<file path="src/rtl/des_iter_core.sv">
// Iterative single-DES core: IP, 16 Feistel rounds with an on-the-fly key schedule, IP^-1.
// ROUNDS_PER_CYCLE chained round stages are evaluated per clock.
module des_iter_core #(
  parameter int unsigned ROUNDS_PER_CYCLE = 1
) (
  input  logic        clk,
  input  logic        reset,
  input  logic        in_valid,
  output logic        in_ready,
  input  logic [63:0] key_in,
  input  logic [63:0] data_in,
  input  logic        decrypt,
  output logic        out_valid,
  input  logic        out_ready,
  output logic [63:0] data_out,
  output logic        busy
);

  localparam int unsigned RPC   = ROUNDS_PER_CYCLE;
  localparam int unsigned CNT_W = 5;
  localparam logic [CNT_W-1:0] CNT_STEP = CNT_W'(RPC);
  localparam logic [CNT_W-1:0] CNT_LAST = CNT_W'(16 - RPC);

  localparam int unsigned IP_T [64] = '{
    58, 50, 42, 34, 26, 18, 10, 2, 60, 52, 44, 36, 28, 20, 12, 4,
    62, 54, 46, 38, 30, 22, 14, 6, 64, 56, 48, 40, 32, 24, 16, 8,
    57, 49, 41, 33, 25, 17,  9, 1, 59, 51, 43, 35, 27, 19, 11, 3,
    61, 53, 45, 37, 29, 21, 13, 5, 63, 55, 47, 39, 31, 23, 15, 7};
  localparam int unsigned IPI_T [64] = '{
    40, 8, 48, 16, 56, 24, 64, 32, 39, 7, 47, 15, 55, 23, 63, 31,
    38, 6, 46, 14, 54, 22, 62, 30, 37, 5, 45, 13, 53, 21, 61, 29,
    36, 4, 44, 12, 52, 20, 60, 28, 35, 3, 43, 11, 51, 19, 59, 27,
    34, 2, 42, 10, 50, 18, 58, 26, 33, 1, 41,  9, 49, 17, 57, 25};
  localparam int unsigned E_T [48] = '{
    32,  1,  2,  3,  4,  5,  4,  5,  6,  7,  8,  9,  8,  9, 10, 11,
    12, 13, 12, 13, 14, 15, 16, 17, 16, 17, 18, 19, 20, 21, 20, 21,
    22, 23, 24, 25, 24, 25, 26, 27, 28, 29, 28, 29, 30, 31, 32,  1};
  localparam int unsigned P_T [32] = '{
    16,  7, 20, 21, 29, 12, 28, 17,  1, 15, 23, 26,  5, 18, 31, 10,
     2,  8, 24, 14, 32, 27,  3,  9, 19, 13, 30,  6, 22, 11,  4, 25};
  localparam int unsigned PC1_T [56] = '{
    57, 49, 41, 33, 25, 17,  9,  1, 58, 50, 42, 34, 26, 18,
    10,  2, 59, 51, 43, 35, 27, 19, 11,  3, 60, 52, 44, 36,
    63, 55, 47, 39, 31, 23, 15,  7, 62, 54, 46, 38, 30, 22,
    14,  6, 61, 53, 45, 37, 29, 21, 13,  5, 28, 20, 12,  4};
  localparam int unsigned PC2_T [48] = '{
    14, 17, 11, 24,  1,  5,  3, 28, 15,  6, 21, 10, 23, 19, 12,  4,
    26,  8, 16,  7, 27, 20, 13,  2, 41, 52, 31, 37, 47, 55, 30, 40,
    51, 45, 33, 48, 44, 49, 39, 56, 34, 53, 46, 42, 50, 36, 29, 32};
  // Each S-box is 64 nibbles, row-major (row = b1b6, col = b2..b5), first entry in the top nibble.
  localparam logic [255:0] SBOX_T [8] = '{
    256'hE4D12FB83A6C5907_0F74E2D1A6CB9538_41E8D62BFC973A50_FC8249175B3EA06D,
    256'hF18E6B34972DC05A_3D47F28EC01A69B5_0E7BA4D158C6932F_D8A13F42B67C05E9,
    256'hA09E63F51DC7B428_D709346A285ECBF1_D6498F30B12C5AE7_1AD069874FE3B52C,
    256'h7DE3069A1285BC4F_D8B56F03472C1AE9_A690CB7DF13E5284_3F06A1D8945BC72E,
    256'h2C417AB6853FD0E9_EB2C47D150FA3986_421BAD78F9C5630E_B8C71E2D6F09A453,
    256'hC1AF92680D34E75B_AF427C9561DE0B38_9EF528C3704A1DB6_432C95FABE17608D,
    256'h4B2EF08D3C975A61_D0B7491AE35C2F86_14BDC37EAF680592_6BD814A7950FE23C,
    256'hD2846FB1A93E50C7_1FD8A374C56B0E92_7B419CE206ADF358_21E74A8DFC90356B};

  function automatic logic [63:0] perm_ip(input logic [63:0] x);
    logic [63:0] res;
    for (int j = 0; j < 64; j++) res[6'(63 - j)] = x[6'(64 - IP_T[6'(j)])];
    return res;
  endfunction

  function automatic logic [63:0] perm_ipi(input logic [63:0] x);
    logic [63:0] res;
    for (int j = 0; j < 64; j++) res[6'(63 - j)] = x[6'(64 - IPI_T[6'(j)])];
    return res;
  endfunction

  function automatic logic [55:0] perm_pc1(input logic [63:0] x);
    logic [55:0] res;
    for (int j = 0; j < 56; j++) res[6'(55 - j)] = x[6'(64 - PC1_T[6'(j)])];
    return res;
  endfunction

  function automatic logic [47:0] perm_pc2(input logic [55:0] x);
    logic [47:0] res;
    for (int j = 0; j < 48; j++) res[6'(47 - j)] = x[6'(56 - PC2_T[6'(j)])];
    return res;
  endfunction

  function automatic logic [31:0] feistel(input logic [31:0] r_in, input logic [47:0] k);
    logic [47:0] x;
    logic [31:0] s;
    logic [31:0] res;
    logic [5:0]  b;
    logic [7:0]  base;
    for (int j = 0; j < 48; j++) x[6'(47 - j)] = r_in[5'(32 - E_T[6'(j)])];
    x = x ^ k;
    for (int i = 0; i < 8; i++) begin
      b    = x[6'(47 - 6 * i) -: 6];
      base = ~{b[5], b[0], b[4:1], 2'b00};
      s[5'(31 - 4 * i) -: 4] = SBOX_T[3'(i)][base -: 4];
    end
    for (int j = 0; j < 32; j++) res[5'(31 - j)] = s[5'(32 - P_T[5'(j)])];
    return res;
  endfunction

  function automatic logic single_shift(input logic [CNT_W-1:0] n);
    return (n == 5'd1) || (n == 5'd2) || (n == 5'd9) || (n == 5'd16);
  endfunction

  typedef enum logic [1:0] {IDLE, RUN, DONE} state_t;

  state_t           state;
  logic [31:0]      l, r;
  logic [27:0]      c, d;
  logic [CNT_W-1:0] cnt;
  logic             dec_mode;

  logic [31:0] l_s [RPC+1];
  logic [31:0] r_s [RPC+1];
  logic [27:0] c_s [RPC+1];
  logic [27:0] d_s [RPC+1];

  assign l_s[0] = l;
  assign r_s[0] = r;
  assign c_s[0] = c;
  assign d_s[0] = d;

  // Decrypt walks the schedule backwards: C/D after PC-1 already equal C16/D16.
  for (genvar k = 0; k < RPC; k++) begin : g_round
    logic [CNT_W-1:0] rnd;
    logic [27:0]      c_n, d_n;
    logic [47:0]      subkey;
    always_comb begin
      rnd = cnt + CNT_W'(k + 1);
      c_n = c_s[k];
      d_n = d_s[k];
      if (dec_mode) begin
        if (rnd == 5'd1) begin
          c_n = c_s[k];
          d_n = d_s[k];
        end else if (single_shift(rnd)) begin
          c_n = {c_s[k][0], c_s[k][27:1]};
          d_n = {d_s[k][0], d_s[k][27:1]};
        end else begin
          c_n = {c_s[k][1:0], c_s[k][27:2]};
          d_n = {d_s[k][1:0], d_s[k][27:2]};
        end
      end else if (single_shift(rnd)) begin
        c_n = {c_s[k][26:0], c_s[k][27]};
        d_n = {d_s[k][26:0], d_s[k][27]};
      end else begin
        c_n = {c_s[k][25:0], c_s[k][27:26]};
        d_n = {d_s[k][25:0], d_s[k][27:26]};
      end
      subkey = perm_pc2({c_n, d_n});
    end
    assign c_s[k+1] = c_n;
    assign d_s[k+1] = d_n;
    assign l_s[k+1] = r_s[k];
    assign r_s[k+1] = l_s[k] ^ feistel(r_s[k], subkey);
  end

  // Control FSM with registered handshake outputs.
  always_ff @(posedge clk) begin
    if (reset) begin
      state     <= IDLE;
      in_ready  <= 1'b1;
      out_valid <= 1'b0;
      busy      <= 1'b0;
      data_out  <= 64'h0;
      l         <= 32'h0;
      r         <= 32'h0;
      c         <= 28'h0;
      d         <= 28'h0;
      cnt       <= '0;
      dec_mode  <= 1'b0;
    end else begin
      case (state)
        IDLE: begin
          if (in_valid) begin
            dec_mode <= decrypt;
            {l, r}   <= perm_ip(data_in);
            {c, d}   <= perm_pc1(key_in);
            cnt      <= '0;
            state    <= RUN;
            in_ready <= 1'b0;
            busy     <= 1'b1;
          end
        end
        RUN: begin
          l   <= l_s[RPC];
          r   <= r_s[RPC];
          c   <= c_s[RPC];
          d   <= d_s[RPC];
          cnt <= cnt + CNT_STEP;
          if (cnt == CNT_LAST) begin
            data_out  <= perm_ipi({r_s[RPC], l_s[RPC]});
            state     <= DONE;
            out_valid <= 1'b1;
          end
        end
        DONE: begin
          if (out_ready) begin
            state     <= IDLE;
            out_valid <= 1'b0;
            busy      <= 1'b0;
            in_ready  <= 1'b1;
          end
        end
        default: begin
          state     <= IDLE;
          in_ready  <= 1'b1;
          out_valid <= 1'b0;
          busy      <= 1'b0;
        end
      endcase
    end
  end

endmodule

</file>
<file path="config.mk">
export PLATFORM = asap7
export DESIGN_NAME = des_iter_core
export DESIGN_NICKNAME = d
export VERILOG_FILES = /design/src/rtl/des_iter_core.sv
export SDC_FILE = /design/constraint.sdc
export NUM_CORES = 1
export LEC_CHECK = 0
export BUFFER_PORTS_ARGS = -buffer_cell BUFx2_ASAP7_75t_R
export CORE_UTILIZATION = 24
export CORNER = TC
export CTS_CLUSTER_SIZE = 40
export DETAILED_ROUTE_END_ITERATION = 12
export GPL_ROUTABILITY_DRIVEN = 0
export PLACE_DENSITY = 0.86
export SYNTH_ARGS = -nofsm -noshare
export SYNTH_HDL_FRONTEND = slang
export SYNTH_SLANG_ARGS = --single-unit
</file>
<file path="constraint.sdc">
# times in ps, capacitances in fF
create_clock -name clk -period 220 [get_ports clk]
set_clock_uncertainty 15 [all_clocks]
set_input_delay 11 -clock clk [delete_from_list [all_inputs] [get_ports clk]]
set_output_delay 11 -clock clk [all_outputs]
set_load 1 [all_outputs]
</file>
==> results_dict.tcl, run 1 <==
set metrics [dict create \
    endpoint_kind "flip-flop" \
    track_usage_pct 3.298 \
    fin_crit_sh_pct 100.8 \
    clock_latency_ps 40 \
    crit_type "reg2reg" \
    start_util_pct 24.99 \
    hold_violations 0 \
    fin_ws_ps -1.732 \
    setup_viol 1 \
    slew_headroom_pct 84.11 \
    drive_above_1_share_pct 47.68 \
    cts_tree "built" \
    r2r_cells 4 \
    violations "setup timing" \
    drtIter0Drc 7 \
    irDropWorstVdd_v 0.001464 \
    rows 26 \
    worstPathRequired_ps 234 \
    fin_crit_ps 221.7 \
    drv_slew 0 \
    grt_max_degree 33 \
    rr_startpoint "cnt[2]$_SDFFE_PP0P_" \
    yosys.cell_types.count 18 \
    fin_hold_ws_ps 10.22 \
    cts_root_buffer "BUFx2" \
    cp-start-kind "flip-flop" \
    hp-start "data_in[0]" \
    rsz0062_at_grt "true" \
    cts_max_path_buffers 2 \
    grt_pass1_wl_um 369 \
    drtPass1Iterations 2 \
    n_fill_cell 237 \
    fin_setup_tns_ps -1.732 \
    fmax_mhz 4510 \
    synth_warnings 7 \
    power.density_nw_per_um2 8264 \
    io_buffers 39 \
    first_global_vias 857 \
    cts_made_buffers 3 \
    p_leak_nw 14.39 \
    multi_input_area_um2 3.791 \
    core_area_um2 50.42 \
    io_pins 200 \
    fin_nets 286 \
    outcome "finished, violations left" \
    diodes 0 \
    ant_nets 0 \
    syn-cell-area_um2 12.60 \
    arrival_ps 235 \
    cts_sinks 12 \
    drt-vias-per-instance 4.409 \
    die_w_um 9.244 \
    die_y_um 9.244 \
    grt-ovfl-total 0 \
    postSynthCellCount 127 \
    min_path_type "in2reg" \
    r2r_slack_ps -2 \
    power_mw 0.1257 \
    wirelength_um 234 \
    path_clk_slew_ps 22 \
    dp.final_hpwl_um 194.3 \
    vias 895 \
    worst_slew_pin_slew_ps 50.86 \
    ys_seq_elements 12 \
    wl_per_cell_um 1.153 \
    die_area_um2 85.45 \
    critPathMaxFanout 4 \
    hold_end "r[30]$_SDFFE_PP0P_" \
    cts-htree-levels 1 \
    rr_endpoint "data_out[0]$_SDFFE_PP0P_" \
    avgSynthCellArea_um2 0.09919 \
    drc 0 \
    yosysSeqAreaShare_pct 27.78 \
    cap_violations 0 \
    area_delta_synth_final_pct 20.72 \
    hold_path_depth 3 \
    register_area_um2 3.499 \
]
-- critical path, stage by stage, from the launching register on --
cell and delay, ps:
DFFHQNx1 56, OR4x1 47, OR4x2 51, NAND2x1 13
OA211x2 27
-- timing repair --
action                                  in CTS  in global routing
endpoints found under the setup margin       2                 35
hold endpoints to repair                     8                  0
pin swaps                                    1                  1
gates resized for setup                      0                  1
setup buffers                                0                  1
hold buffers                                 6                  0
-- per-layer routing --
metal | up-vias | wire (µm) | global-route usage (%) | share of wire (%)
M1 | 358 | - | - | -
M2 | 415 | 85 | 6.531 | 36
M3 | 89 | 103 | 6.477 | 44
M4 | 33 | 31 | 1.936 | 13
M5 | 0 | 13 | 1.134 | 5.6
M6 | 0 | 0 | 0 | 0
M7 | - | 0 | 0 | 0
-- final cells by class --
class / instances / area share, %
Tie cell: 32 / 9.204
Clock buffer: 3 / 1.438
Tap cell: 52 / 9.971
Multi-Input combinational cell: 37 / 24.93
Sequential cell: 12 / 23.01
Timing Repair Buffer: 55 / 27.90
Inverter: 12 / 3.547
-- cell families after synthesis --
kind of cell | share of synthesized area (%)
compound gates | 14.24
xor+xnor | 1.273
buf+inv | 41.78
flops | 27.78
other cells | 0.3472
simple gates | 14.58
-- placed cells by master, fill, tap and decap left out --
cell	count
OA21x2	5
OA211x2	4
BUFx4f	1
INVx1	11
AND3x1	3
NAND3x1	1
OR4x2	1
TIELOx1	32
INVx2	1
NOR2x1	3
OR4x1	3
BUFx6f	1
BUFx2	48
OR5x1	1
AO21x1	4
DFFHQNx1	12
BUFx3	8
XOR2x2	1
NAND2x1	2
OR2x2	2
AOI21x1	4
OR3x1	3
-- worst max-delay path by stage --
| stage | start | end | cells past startpoint |
|---|---|---|---|
| floorplan | cnt[0]$_SDFFE_PP0P_ | data_out[0]$_SDFFE_PP0P_ | 4 |
| global placement | cnt[3]$_SDFFE_PP0P_ | data_out[0]$_SDFFE_PP0P_ | 4 |
| detailed placement | cnt[3]$_SDFFE_PP0P_ | data_out[0]$_SDFFE_PP0P_ | 4 |
| CTS | cnt[2]$_SDFFE_PP0P_ | data_out[0]$_SDFFE_PP0P_ | 4 |
| global route | cnt[2]$_SDFFE_PP0P_ | data_out[0]$_SDFFE_PP0P_ | 4 |
| finish | cnt[2]$_SDFFE_PP0P_ | data_out[0]$_SDFFE_PP0P_ | 4 |
-- power by group --
| part | internal [mW] | switching, mW | total (mW) |
|---|---|---|---|
| Combinational | 0.0104 | 0.0131 | 0.0236 |
| Sequential | 0.0671 | 0.00103 | 0.0681 |
| Clock | 0.0141 | 0.0199 | 0.0340 |
-- registers in the layout (all words and copies together) (netlist names) --
| register | count |
|---|---|
| state | 2 |
| cnt | 5 |
| busy | 1 |
| data_out | 1 |
| in_ready | 1 |
| out_valid | 1 |
| r | 1 |
-- through the flow --
step,setup WS (ps),cells,utilization (%),cell area (µm²)
after floorplan,-13.16,158,-,13.97
after global placement,-4.424,193,28.63,14.43
after detailed placement,-5.609,193,28.63,14.43
after CTS,-1.106,202,29.93,15.09
after global routing,-5.814,203,30.16,15.21
final,-1.732,203,30.16,15.21
-- synth_stat cells, drive strengths merged --
| cell | number | area share (%) |
|---|---|---|
| NAND2 | 2 | 1.4 |
| NOR2 | 3 | 2.1 |
| BUF | 65 | 38 |
| OA21 | 5 | 4.1 |
| NAND3 | 1 | 1.3 |
| TIELO | 1 | 0.35 |
| OR5 | 1 | 0.93 |
| AOI21 | 4 | 3.7 |
| OA211 | 4 | 3.7 |
| OR4 | 4 | 3.4 |
| OR2 | 2 | 1.4 |
| INV | 12 | 4.2 |
| AND3 | 3 | 2.1 |
| AO21 | 4 | 2.8 |
| DFFHQN | 12 | 28 |
| OR3 | 3 | 2.1 |
| XOR2 | 1 | 1.3 |
No activity file was read; power rests on OpenSTA's default activity.
==> inputs of run 2 (changes only) <==
Settings changed: SKIP_CTS_REPAIR_TIMING set to 1.
==> results_dict.tcl, run 2 (synthesized netlist as in run 1, its figures left out) <==
set metrics [dict create \
    min_path_type "in2reg" \
    clock_latency_ps 40 \
    cpPeakStageDelay_ps 55 \
    r2r_cells 4 \
    n_fill_cell 237 \
    fin_nets 286 \
    layout_commonest_cell "BUFx2" \
    endpoint_kind "flip-flop" \
    cp-start-kind "flip-flop" \
    hold_violations 0 \
    cap_violations 0 \
    track_usage_pct 3.148 \
    die_w_um 9.244 \
    diodes 0 \
    vias 899 \
    drt-vias-per-instance 4.429 \
    fin_crit_sh_pct 100.8 \
    wl_per_cell_um 1.163 \
    worstPathRequired_ps 233 \
    wl_m3_um 104 \
    cts_max_path_buffers 2 \
    worst_slew_pin_slew_ps 50.13 \
    rr_endpoint "data_out[0]$_SDFFE_PP0P_" \
    drive_above_1_share_pct 47.68 \
    die_y_um 9.244 \
    power.density_nw_per_um2 8256 \
    cts-htree-levels 1 \
    ant_nets 0 \
    critPathSlowestCell "DFFHQNx1" \
    largest_reg_flops 5 \
    crit_path_start "cnt[2]$_SDFFE_PP0P_" \
    outcome "finished, violations left" \
    first_global_vias 827 \
    grt-ovfl-total 0 \
    critPathMaxFanout 4 \
    fin_crit_ps 221.7 \
    cts_made_buffers 3 \
    cts_tree "built" \
    slew_headroom_pct 84.34 \
    fin_hold_ws_ps 10.38 \
    drtPass1Iterations 2 \
    die_area_um2 85.45 \
    core_area_um2 50.42 \
    io_buffers 39 \
    layout_common_cells "48 x BUFx2, 32 x TIELOx1, 12 x DFFHQNx1" \
    crit_type "reg2reg" \
    drv_slew 0 \
    crit_path_cell_trace "OR4x1 > OR4x2 > NAND2x1 > OA211x2" \
    rows 26 \
    wirelength_um 236 \
    postLayoutCellArea_um2 15.21 \
    irDropWorstVdd_v 0.001459 \
    setup_viol 1 \
    grt_max_degree 33 \
    power_mw 0.1255 \
    start_util_pct 24.99 \
    rr_startpoint "cnt[2]$_SDFFE_PP0P_" \
    fmax_mhz 4510 \
    dp.final_hpwl_um 194.3 \
    r2r_slack_ps -2 \
    drtIter0Drc 4 \
    fin_ws_ps -1.716 \
    arrival_ps 235 \
    drc 0 \
    endpoint "data_out[0]$_SDFFE_PP0P_" \
    cts_root_buffer "BUFx2" \
    cts_sinks 12 \
    placed_area_um2 14.43 \
    wl_m4_um 30 \
    path_clk_slew_ps 22 \
    violations "setup timing" \
    largest-register "cnt" \
    grt_pass1_wl_um 352 \
    rsz0062_at_grt "true" \
    hp-start "data_in[0]" \
    io_pins 200 \
    drt-m2-wl_um 86 \
    largest_registers "cnt x5, state x2" \
    area_delta_synth_final_pct 20.72 \
    p_leak_nw 14.39 \
]
[run 2: cell counts in the layout (fill, tap and decap cells not counted)]
Identical to the previous run, type by type.
[run 2: area by class of cell]
type,instances,area (µm²),share of cell area [%]
repair buffers,55,4.243,27.90
multi-input cells,37,3.791,24.93
flip-flops and latches,12,3.499,23.01
well taps,52,1.516,9.971
tie cells,32,1.400,9.204
inverters,12,0.5395,3.547
clock buffers,3,0.2187,1.438
[run 2: critical path, delay by kind of cell, from the launching register on]
kind,cells,cell delay [ps]
simple gates,3,111
flops,1,55
compound gates,1,27
[run 2: routing by layer]
metal / up-vias / track usage, % / share of wire, %
M5: 0 / 1.134 / 5.9
M3: 84 / 5.822 / 44
M4: 33 / 1.936 / 13
M1: 358 / - / -
M2: 424 / 6.531 / 36
M7: - / 0 / 0
M6: 0 / 0 / 0
[run 2: how the worst min path moves through the flow]
stage / to / slack [ps] / cells after the start
global placement: cnt[4]$_SDFFE_PP0P_ / 25 / 2
detailed placement: cnt[4]$_SDFFE_PP0P_ / 25 / 2
global route: r[30]$_SDFFE_PP0P_ / 9 / 3
floorplan: state[1]$_SDFFE_PP0P_ / 9 / 2
finish: r[30]$_SDFFE_PP0P_ / 10 / 3
CTS: cnt[4]$_SDFFE_PP0P_ / -21 / 2
[run 2: through the flow]
| step | setup slack (ps) | util, % | TNS, ps | instances |
|---|---|---|---|---|
| after floorplan | -13.16 | - | -19.39 | 158 |
| after global placement | -4.424 | 28.63 | -7.215 | 193 |
| after detailed placement | -5.609 | 28.63 | -9.781 | 193 |
| after CTS | -1.865 | 29.06 | -2.048 | 196 |
| after global routing | -5.283 | 30.16 | -12.74 | 203 |
| final | -1.716 | 30.16 | -1.716 | 203 |
[run 2: report_power, final]
| group | total (mW) | internal (mW) | switching [mW] | leakage (nW) |
|---|---|---|---|---|
| sequential | 0.0681 | 0.0671 | 0.00103 | 2.67 |
| combinational | 0.0236 | 0.0104 | 0.0131 | 11.5 |
| clock | 0.0338 | 0.0141 | 0.0197 | 0.205 |
| total | 0.126 | 0.0916 | 0.0339 | 14.4 |
==> inputs of run 3 (changes only) <==
==> constraint.sdc (replaced) <==
# times in ps, capacitances in fF
create_clock -name clk -period 220 [get_ports clk]
set_clock_uncertainty 15 [all_clocks]
set_input_delay 22 -clock clk [delete_from_list [all_inputs] [get_ports clk]]
set_output_delay 22 -clock clk [all_outputs]
set_load 1 [all_outputs]
==> results_dict.tcl, run 3 (synthesized netlist as in run 1, its figures left out) <==
set metrics [dict create \
    diodes 0 \
    r2r_cells 4 \
    min_path_type "in2reg" \
    io_buffers 39 \
    netSwitchingFraction_pct 26.98 \
    violations "setup timing" \
    cts_tree "built" \
    p_leak_nw 14.25 \
    cpPeakStageDelay_ps 55 \
    die_area_um2 85.45 \
    cts_root_buffer "BUFx2" \
    placed_area_um2 14.43 \
    dp.final_hpwl_um 194.3 \
    drv_slew 0 \
    fin_nets 282 \
    largest_reg_flops 5 \
    grt_max_degree 33 \
    core_area_um2 50.42 \
    fin_ws_ps -1.658 \
    track_usage_pct 3.148 \
    cts-htree-levels 1 \
    grt-ovfl-total 0 \
    p_int_mw 0.09072 \
    area_delta_synth_final_pct 18.64 \
    rows 26 \
    p_switching_mw 0.03352 \
    fmax_mhz 4511 \
    wirelength_um 229 \
    rsz0062_at_grt "true" \
    irDropWorstVdd_v 0.001449 \
    setup_viol 1 \
    power.density_nw_per_um2 8314 \
    arrival_ps 235 \
    drt-vias-per-instance 4.482 \
    utilization_pct 29.64 \
    fin_crit_sh_pct 100.8 \
    start_util_pct 24.99 \
    rr_endpoint "data_out[0]$_SDFFE_PP0P_" \
    hold_violations 0 \
    cap_violations 0 \
    cp-start-kind "flip-flop" \
    first_global_vias 827 \
    worst_slew_pin_slew_ps 42.67 \
    pwr-share-comb_pct 18.0 \
    fin_hold_ws_ps 4.588 \
    drtIter0Drc 4 \
    crit_type "reg2reg" \
    layout_common_cells "44 x BUFx2, 32 x TIELOx1, 12 x DFFHQNx1" \
    cts_made_buffers 3 \
    critPathMaxFanout 4 \
    cts_max_path_buffers 2 \
    cts_sinks 12 \
    largest-register "cnt" \
    ant_nets 0 \
    r2r_slack_ps -2 \
    endpoint "data_out[0]$_SDFFE_PP0P_" \
    vias 892 \
    clock_latency_ps 40 \
    critPathSlowestCell "DFFHQNx1" \
    crit_path_cell_trace "OR4x1 > OR4x2 > NAND2x1 > OA211x2" \
    die_y_um 9.244 \
    largest_registers "cnt x5, state x2" \
    rr_startpoint "cnt[2]$_SDFFE_PP0P_" \
    crit_path_start "cnt[2]$_SDFFE_PP0P_" \
    endpoint_kind "flip-flop" \
    postLayoutCellArea_um2 14.94 \
    path_clk_slew_ps 22 \
    layout_commonest_cell "BUFx2" \
    clkPwrFrac_pct 27.2 \
    die_w_um 9.244 \
    io_pins 200 \
    slew_headroom_pct 86.67 \
    seqPwrFrac_pct 54.8 \
    drc 0 \
    fin_crit_ps 221.7 \
    outcome "finished, violations left" \
    wl_per_cell_um 1.151 \
    drive_above_1_share_pct 46.26 \
    worstPathRequired_ps 233 \
    drtPass1Iterations 2 \
    grt_pass1_wl_um 352 \
]
-- run 3: changes by cell type in the layout (fill, tap and decap cells not counted) --
cell	previous run	this run
BUFx6f	1	2
BUFx2	48	44
BUFx4f	1	0
-- run 3: how the worst min path moves through the flow --
stage | from | to | cells past startpoint
after CTS | reset | cnt[4]$_SDFFE_PP0P_ | 2
after detailed placement | reset | cnt[4]$_SDFFE_PP0P_ | 2
after floorplan | out_ready | state[1]$_SDFFE_PP0P_ | 2
after global routing | reset | cnt[4]$_SDFFE_PP0P_ | 3
final | reset | state[1]$_SDFFE_PP0P_ | 3
after global placement | reset | cnt[4]$_SDFFE_PP0P_ | 2
-- run 3: critical path, delay by kind of cell, from the launching register on --
kind,cells,cell delay (ps)
AOI/OAI and AO/OA,1,27
and+or+nand+nor,3,112
DFF,1,55
-- run 3: power by group through the flow --
stage                     registers [mW]  logic [mW]  clock network [mW]
after global placement            0.0706      0.0211                   0
after detailed placement          0.0706      0.0213                   0
final                             0.0681      0.0223              0.0338
after CTS                         0.0681      0.0213              0.0340
after floorplan                   0.0710      0.0247                   0
after global routing              0.0681      0.0239              0.0363
-- run 3: through the flow --
step                cells  TNS, ps  power, mW  setup slack (ps)
global placement      193   -7.215    0.09171            -4.424
finish                199   -1.658     0.1243            -1.658
floorplan             158   -19.39    0.09569            -13.16
CTS                   196   -106.5     0.1235            -3.860
detailed placement    193   -9.781    0.09189            -5.609
global route          199   -13.26     0.1284            -5.295
-- run 3: layout make-up --
cell class,instances,area (µm²)
clock buffer,3,0.2187
inverter,12,0.5395
tie,32,1.400
tap,52,1.516
sequential,12,3.499
fill,240,35.47
timing repair buffer,51,3.980
multi-input combinational,37,3.791
-- run 3: routing by layer --
layer	GRT usage (%)	part of all wire, %	routed length, µm
M4	1.936	14	33
M3	5.822	42	97
M2	6.531	37	84
M6	0	0	0
M5	1.134	6.1	14
M7	0	0	0
